==> src/rtl/dsp_config_loader.sv <==
// Serial configuration-chain loader. Accepts WORD_W-bit words from a host and
// shifts exactly CHAIN_LEN bits, MSB first, into a downstream scan chain.
module dsp_config_loader #(
    parameter int unsigned WORD_W    = 8,
    parameter int unsigned CHAIN_LEN = 64
) (
    input  logic                               clk,
    input  logic                               rst_n,
    input  logic                               start,
    input  logic                               abort,
    input  logic [WORD_W-1:0]                  cfg_word,
    input  logic                               cfg_valid,
    output logic                               cfg_ready,
    output logic                               configuration_input,
    output logic                               configuration_enable,
    output logic                               busy,
    output logic                               done,
    output logic [$clog2(CHAIN_LEN+1)-1:0]     bit_count
);

    localparam int unsigned BC_W = $clog2(CHAIN_LEN + 1);
    localparam int unsigned WC_W = $clog2(WORD_W + 1);

    typedef enum logic [1:0] {
        IDLE  = 2'd0,
        FETCH = 2'd1,
        SHIFT = 2'd2,
        DONE  = 2'd3
    } state_t;

    state_t            r_state;
    state_t            w_next_state;
    logic [WORD_W-1:0] r_shift;
    logic [WC_W-1:0]   r_wcnt;
    logic [BC_W-1:0]   r_bit_count;

    logic [31:0]       w_remain;
    logic [WC_W-1:0]   w_load;
    logic              w_word_last;
    logic              w_chain_last;

    // Bits still owed to the chain; a short final word loads only this many,
    // so its low-order surplus bits are never shifted out.
    assign w_remain     = CHAIN_LEN - 32'(r_bit_count);
    assign w_load       = (w_remain < WORD_W) ? w_remain[WC_W-1:0] : WC_W'(WORD_W);
    assign w_word_last  = (r_wcnt == WC_W'(1));
    assign w_chain_last = ((32'(r_bit_count) + 32'd1) == CHAIN_LEN);

    always_ff @(posedge clk) begin
        if (!rst_n) begin
            r_state <= IDLE;
        end else begin
            r_state <= w_next_state;
        end
    end

    always_comb begin
        w_next_state = r_state;
        case (r_state)
            IDLE: begin
                if (start) begin
                    w_next_state = FETCH;
                end
            end
            FETCH: begin
                if (abort) begin
                    w_next_state = IDLE;
                end else if (cfg_valid) begin
                    w_next_state = SHIFT;
                end
            end
            SHIFT: begin
                if (abort) begin
                    w_next_state = IDLE;
                end else if (w_word_last) begin
                    w_next_state = w_chain_last ? DONE : FETCH;
                end
            end
            DONE: begin
                w_next_state = IDLE;
            end
            default: begin
                w_next_state = IDLE;
            end
        endcase
    end

    always_ff @(posedge clk) begin
        if (!rst_n) begin
            r_shift     <= '0;
            r_wcnt      <= '0;
            r_bit_count <= '0;
        end else begin
            case (r_state)
                IDLE: begin
                    if (start) begin
                        r_bit_count <= '0;
                    end
                end
                FETCH: begin
                    if (!abort && cfg_valid) begin
                        r_shift <= cfg_word;
                        r_wcnt  <= w_load;
                    end
                end
                SHIFT: begin
                    if (!abort) begin
                        r_shift     <= r_shift << 1;
                        r_wcnt      <= r_wcnt - WC_W'(1);
                        r_bit_count <= r_bit_count + BC_W'(1);
                    end
                end
                default: begin
                end
            endcase
        end
    end

    // All outputs decode registered state only; nothing flows through from inputs.
    assign cfg_ready            = (r_state == FETCH);
    assign configuration_enable = (r_state == SHIFT);
    assign configuration_input  = (r_state == SHIFT) & r_shift[WORD_W-1];
    assign busy                 = (r_state != IDLE);
    assign done                 = (r_state == DONE);
    assign bit_count            = r_bit_count;

endmodule

==> config.mk <==
export PLATFORM = asap7
export DESIGN_NAME = dsp_config_loader
export DESIGN_NICKNAME = d
export VERILOG_FILES = /design/src/rtl/dsp_config_loader.sv
export SDC_FILE = /design/constraint.sdc
export NUM_CORES = 1
export LEC_CHECK = 0
export BUFFER_PORTS_ARGS = -buffer_cell BUFx2_ASAP7_75t_R
export CORE_AREA = 1.2 1.2 10.8 7.2
export CORNER = TC
export DETAILED_ROUTE_END_ITERATION = 12
export DIE_AREA = 0 0 12 8.4
export PLACE_DENSITY_LB_ADDON = 0.08
export REMOVE_ABC_BUFFERS = 1
export SETUP_SLACK_MARGIN = 10.0
export SKIP_LAST_GASP = 1
export SLEW_MARGIN = 20
export SYNTH_ARGS = -nofsm -noshare
export SYNTH_HDL_FRONTEND = slang
export SYNTH_SLANG_ARGS = --single-unit
==> constraint.sdc <==
# times in ps, capacitances in fF
create_clock -name clk -period 235 [get_ports clk]
set_clock_uncertainty 5 [all_clocks]
set_input_delay 0 -clock clk [delete_from_list [all_inputs] [get_ports clk]]
set_output_delay 0 -clock clk [all_outputs]
set_load 0.5 [all_outputs]
== After elaboration in Yosys (flattened, before gate mapping) ==
Index checks and enable logic that the tools add are counted.

* Bits in registers: 21
* Bits of input ports: 13
* Word-level logic and storage cells: 46

* Add/subtract/negate cells: 4
* Magnitude comparators: 1
* Equality and inequality tests: 10
* Multiplexer cells: 17
* Bitwise logic cells: 1
* Reductions and logical operators: 9

{| class="wikitable"
|+ Operators with widths
! cell !! count
|-
| $lt 32x4->1 const B || 1
|-
| $mux 8 || 2
|-
| $pmux 8 s2 || 1
|-
| $mux 7 || 2
|-
| $pmux 7 s2 || 1
|-
| $mux 2 || 6
|-
| $mux 4 || 3
|-
| $reduce_and 3->1 || 3
|-
| $add 7x1->8 const B || 1
|-
| $eq 8x7->1 const B || 1
|-
| $pmux 2 s4 || 1
|-
| $pmux 4 s2 || 1
|-
| $sub 7x7->8 const A || 1
|-
| $add 7x1->7 const B || 1
|-
| $reduce_bool 2->1 || 3
|-
| $eq 2x2->1 const B || 2
|-
| $eq 4x1->1 const B || 1
|-
| $ne 2x2->1 const B || 2
|-
| $sub 4x1->4 const B || 1
|-
| $ne 3x2->1 const B || 1
|-
| $ne 3x3->1 const B || 1
|-
| $eq 2x1->1 const B || 1
|-
| $logic_not 2->1 || 1
|-
| $ne 2x1->1 const B || 1
|-
| other kinds (3) || 3
|}

== Longest topological paths before layout ==
Gate-level depths: netlist of run 1.

* Depth after elaboration: 6
* Gate-level depth with buffers: 6
* Mapped depth without buffers: 6

== Least setup slack after synthesis of run 1 ==
OpenSTA, ideal clock, no wires.

* Path kind: register to register
* Start: register r_state[1]
* End: register r_state[1]
* Setup time: 20.1 ps
* Arrival time: 211.9 ps
* Required time: 209.9 ps
* Path slack: -2.0 ps
* Cell stages (with the launch flop): 7
* Buffers on the path: 1
* Cell sequence: DFFHQNx1 INVx2 NAND2x1 BUFx3 OR4x1 NAND3x1 OA211x2

* Cells in the longest elaborated chain, start to end: 3

{| class="wikitable"
|+ Ends and longest elaborated chain
! what !! RTL line !! source
|-
| from (decl) || 31 || <nowiki>state_t r_state;</nowiki>
|-
| from (signal assigned) || 53 || <nowiki>r_state <= w_next_state;</nowiki>
|-
| $eq 2x2->1, or another cell as far along || 59 || <nowiki>case (r_state)</nowiki>
|-
| $ne 3x2->1 (no source line), or another cell as far along || - ||
|-
| $reduce_and 3->1 (no source line) || - ||
|}

Several ways; a longest one is shown, not always the timed one.
A chain may end at the register's enable or synchronous reset.

== Worst setup path after layout of run 1 ==
* Start: register r_state[1]
* End: register r_bit_count[6] (netlist: bit_count[6])

* Cells in the longest elaborated chain, start to end: 3

{| class="wikitable"
|+ Ends and longest elaborated chain
! what !! RTL line !! source
|-
| $eq 2x2->1 / $logic_not 2->1 (equally long branches) || 94 || <nowiki>case (r_state)</nowiki>
|-
| $ne 2x2->1 (no source line) / $reduce_bool 2->1 (equally long branches) || - ||
|-
| $reduce_and 3->1 (no source line) || - ||
|-
| to (signal assigned) || 110 || <nowiki>r_bit_count <= r_bit_count + BC_W'(1);</nowiki>
|-
| to (decl) || 35 || <nowiki>logic [BC_W-1:0] r_bit_count;</nowiki>
|}

Several ways; a longest one is shown, not always the timed one.

==> results_dict.tcl, run 1 <==
set metrics [dict create \
    post_drt_wl_per_cell_um 1.63 \
    clk_latency_ps 48 \
    ys_dominant_reg_cell "DFFHQNx1" \
    grt_pass1_wl_um 683 \
    clk_pin_slew_ps 39 \
    start_util_pct 34.4 \
    num_rows 21 \
    leakage_uw 0.0256 \
    period_minus_slack_ps 230 \
    synthCells 154 \
    clock-sinks 21 \
    cts_buffers 3 \
    drt_iter0_drc 13 \
    yosys.area.top_type "DFFHQNx1" \
    synthToLayoutAreaGrowth_pct 34.1 \
    period_share_pct 98.1 \
    mostFrequentLayoutCells "38 x BUFx2, 28 x BUFx3, 21 x DFFHQNx1" \
    place.gp.congestion 0.545 \
    synthArstFlopShare_pct 0 \
    design.core.area_um2 54.2 \
    p_per_area_nw_per_um2 11500 \
    ant_nets 0 \
    max_freq_mhz 4340 \
    worstMarginPinSlew_ps 60.5 \
    critPathKind "reg -> reg" \
    seq_area_frac_synth_pct 32.8 \
    timing.hold.ws_ps 1.59 \
    hold_class "in -> reg" \
    final_common_cell "BUFx2" \
    via_count 1582 \
    fin_setup_tns_ps 0 \
    cts_buffer_depth 2 \
    port_buffers 24 \
    synth.area.top_cells "DFFHQNx1 33%, OA211x2 8.1%, AO21x1 7.5%" \
    hold_viol 0 \
    crit_required_ps 271 \
    grt_pass1_vias 1454 \
    post-route-drc-count 0 \
    ir_worst_vdd_uv 3810 \
    grt_max_degree 19 \
    critPathLaunchType "flop" \
    grt_overflow 0 \
    first_pass_iters 3 \
    finalSetupViolCount 0 \
    yosysUniqueCellTypes 28 \
    drt-vias-per-instance 6.16 \
    n_antenna_cell 0 \
    cts-htree-levels 1 \
    cts_tree "built" \
    utilization_pct 46.2 \
    syn_area_um2 18.7 \
    num-nets-final 229 \
    drive_gt1_share_pct 49.8 \
    outcome "finished, final reports clean" \
    io_pins 25 \
    slew_headroom_pct 81.1 \
    worst-path-max-fanout 5 \
    yosysWarnings 1 \
    grt_util_all_layers_pct 5.22 \
    dieArea_um2 101 \
    maxSlewViolCount 0 \
    arrival_ps 267 \
    wl_um 419 \
    dpl.hpwl_um 302 \
    die_h_um 8.40 \
    root_buffer "BUFx2" \
    drv_cap 0 \
    rsz0062_at_grt "yes" \
    endpoint_kind "flop" \
    synth.top_cell.area_share_pct 32.8 \
    die_w_um 12 \
    synth-seq-cells 21 \
    synth.avg_cell_area_um2 0.121 \
]
[cells by family (layout without fill, tap and decap cells)]
logic type | count (synthesis) | count (layout) | synth area share, %
and+or+nand+nor | 56 | 56 | 28.7
AOI/OAI and AO/OA | 45 | 46 | 25.6
buffers and inverters | 27 | 87 | 8.52
DFF | 21 | 21 | 32.8
xor gates and xnor gates | 5 | 5 | 4.38
[worst max-delay path, stage by stage, from the launching register on]
cell	delay (ps)
DFFHQNx1	64
BUFx3	26
AND2x4	19
OAI21x1	19
OR5x1	52
XNOR2x1	17
AND2x4	20
[state kept, by name, indices dropped and copies added (netlist names)]
register   flops
bit_count      7
r_wcnt         4
r_shift        8
r_state        2
[synthesized netlist by cell type, drive strengths merged (3+ instances only)]
library cell   n
AND3           9
INV           18
OA21           7
AND2           8
OR4            5
BUF            9
XNOR2          4
AO21          16
NOR2           9
NAND2         14
OAI21          4
DFFHQN        21
OA211         13
AOI21          3
AND4           4
OR3            3
[metal layers]
metal	global-route usage (%)	vias up	routed length [um]	share of wire (%)
M5	2.06	0	21	5.0
M6	0	0	0	0
M3	8.85	82	166	40
M1	-	656	-	-
M7	0	-	0	0
M4	1.70	15	30	7.2
M2	13.0	829	201	48
[metrics by stage]
step | instances | setup WS, ps | power (uW) | cell area [um2]
floorplan | 145 | -110 | 192 | 17.9
global placement | 227 | -0.568 | 219 | 22.3
detailed placement | 227 | -5.55 | 220 | 22.3
CTS | 249 | 5.31 | 280 | 24.3
global route | 257 | -3.78 | 299 | 25.0
finish | 257 | 4.55 | 288 | 25.0
[report_power, final]
part           switching, uW  leakage [uW]  internal, uW
clock                   34.5      0.000273          17.4
sequential              8.18       0.00465           119
combinational           48.1        0.0207          60.7
[final cells by class]
type	instances	area (um2)
fillers	306	29.2
repair buffers	65	5.37
inverters	18	0.860
multi-input cells	107	11.2
well taps	42	1.22
clock buffers	4	0.292
flip-flops and latches	21	6.12
[worst paths after layout]
path              cells past startpoint           end  slack, ps    startpoint
hold / removal                        3  bit_count[1]          2         rst_n
setup reg to reg                      6  bit_count[6]          5    r_state[1]
setup / recovery                      6  bit_count[6]          5    r_state[1]
hold reg to reg                       2  bit_count[5]         70  bit_count[5]
[repair_timing]
action | CTS | global route
setup endpoints to repair | 17 | 21
setup buffers | 6 | 8
pin swaps | 5 | 8
gates resized for setup | 7 | 2
cloned | 1 | 0
hold buffers | 11 | 0
hold endpoints to repair | 16 | 0
Note: power is estimated with default switching activity, not from simulation.
==> inputs of run 2 (changes only) <==
==> constraint.sdc (replaced) <==
# times in ps, capacitances in fF
create_clock -name clk -period 235 [get_ports clk]
set_clock_uncertainty 5 [all_clocks]
set_input_delay 58.75 -clock clk [delete_from_list [all_inputs] [get_ports clk]]
set_output_delay 58.75 -clock clk [all_outputs]
set_load 0.5 [all_outputs]
==> run 2 against run 1 <==
Compared with the run above:
- the run now ends with setup timing unresolved
- critical path depth down 1
- combinational power up 9%
- routed wire length up 0.48%
- sequential power about the same
- cell count up 1.6%
- via count up 0.70%
- flip-flop and latch count unchanged
- worst hold slack better by 41 ps
- non-clock buffer count up 2
- die area unchanged
- final area up 3.7%
- largest cell class unchanged
- maximum frequency down 15%
==> results_dict.tcl, run 2 (synthesis results as in run 1) <==
set metrics [dict create \
    ant_nets 0 \
    mostFrequentLayoutCells "42 x BUFx3, 21 x DFFHQNx1, 21 x BUFx2" \
    post-route-drc-count 0 \
    post_drt_wl_per_cell_um 1.61 \
    clk_latency_ps 48 \
    hold_class "in -> reg" \
    root_buffer "BUFx2" \
    io_pins 25 \
    drive_gt1_share_pct 52.1 \
    cts_tree "built" \
    utilization_pct 47.9 \
    dpl.hpwl_um 285 \
    final_common_cell "BUFx3" \
    ctsHoldBuffers 0 \
    drt_iter0_drc 32 \
    place.gp.congestion 0.547 \
    grt_max_degree 19 \
    r2r_cells 8 \
    crit_required_ps 171 \
    period_minus_slack_ps 273 \
    pre_cts_slack_ps -24.3 \
    grt_pass1_wl_um 665 \
    wl_um 421 \
    worstMarginPinSlew_ps 56.8 \
    regToRegEndpoint "bit_count[2]" \
    first_pass_iters 3 \
    design.core.area_um2 54.2 \
    regMostFlops "r_shift" \
    worst-path-max-fanout 5 \
    n_antenna_cell 0 \
    startpoint "r_state[0]" \
    timing.hold.ws_ps 42.5 \
    cts_buffers 3 \
    hp-start "rst_n" \
    cts-htree-levels 1 \
    maxSlewViolCount 0 \
    slew_headroom_pct 82.3 \
    num_rows 21 \
    grt_overflow 0 \
    grt_util_all_layers_pct 5.12 \
    r2r-start "r_state[1]" \
    die_w_um 12 \
    start_util_pct 34.4 \
    rsz0062_at_grt "yes" \
    critPathKind "reg -> out" \
    dieArea_um2 101 \
    arrival_ps 209 \
    multi_input_area_um2 11.4 \
    num-nets-final 233 \
    p_per_area_nw_per_um2 11400 \
    port_buffers 24 \
    period_share_pct 116 \
    violations "setup timing" \
    synthToLayoutAreaGrowth_pct 39.1 \
    leakage_uw 0.0283 \
    critPathLaunchType "flop" \
    die_h_um 8.40 \
    outcome "complete, but fails checks" \
    clk_pin_slew_ps 38 \
    worst_slack_ps -37.7 \
    drv_cap 0 \
    ir_worst_vdd_uv 4260 \
    clock-sinks 21 \
    seq_area_um2 6.12 \
    cts_buffer_depth 2 \
    r2r_setup_slack_ps -18 \
    finalSetupViolCount 22 \
    nFillCells 295 \
    via_count 1593 \
    endpoint_kind "primary output" \
    crit_end "cfg_ready" \
    largest_reg_flops 8 \
    fin_setup_tns_ps -240 \
    drt-vias-per-instance 6.10 \
    hold_viol 0 \
    max_freq_mhz 3670 \
    grt_pass1_vias 1488 \
]
==> run 2: area by class of cell <==
class / count / area share [%]
inverters: 18 / 3.48
flip-flops and latches: 21 / 23.6
well taps: 42 / 4.72
clock buffers: 4 / 1.12
repair buffers: 67 / 23.3
multi-input cells: 109 / 43.8
==> run 2: metal layers <==
| metal | global-route usage [%] | vias to the layer above | wire [um] |
|---|---|---|---|
| M1 | - | 667 | - |
| M2 | 12.5 | 846 | 201 |
| M3 | 8.63 | 65 | 172 |
| M4 | 1.97 | 15 | 27 |
| M5 | 2.06 | 0 | 20 |
| M6 | 0 | 0 | 0 |
| M7 | 0 | - | 0 |
==> run 2: critical path: stages (launching register included) <==
cell and delay, ps:
DFFHQNx1 70, BUFx3 29, BUFx6f 20, INVx3 8, AND2x4 18, BUFx6f 14
==> run 2: metrics by stage <==
step	instance area [um2]	instances	power, uW
6_report	26.0	261	297
5_1_grt	26.0	261	308
4_1_cts	25.3	257	292
3_5_place_dp	22.5	228	221
3_3_place_gp	22.5	228	221
2_1_floorplan	17.9	145	192
==> run 2: timing repair <==
action / 4_1_cts / 5_1_grt
setup buffers: 23 / 8
gates cloned: 2 / 1
endpoints found under the setup margin: 26 / 30
endpoints found under the hold margin: 0 / 0
pin swaps: 7 / 10
gates resized for setup: 14 / 9
==> run 2: worst min-delay path by stage <==
stage	slack (ps)	endpoint	cells past startpoint
final	42	bit_count[1]	2
after global routing	42	bit_count[1]	2
after CTS	42	bit_count[1]	2
after detailed placement	71	bit_count[5]	2
after global placement	70	bit_count[5]	2
after floorplan	57	bit_count[1]	1
==> run 2: power by group <==
group	internal (uW)	switching, uW
clock network	17.4	33.5
registers	119	7.74
logic	68.5	50.8
total	205	92.0
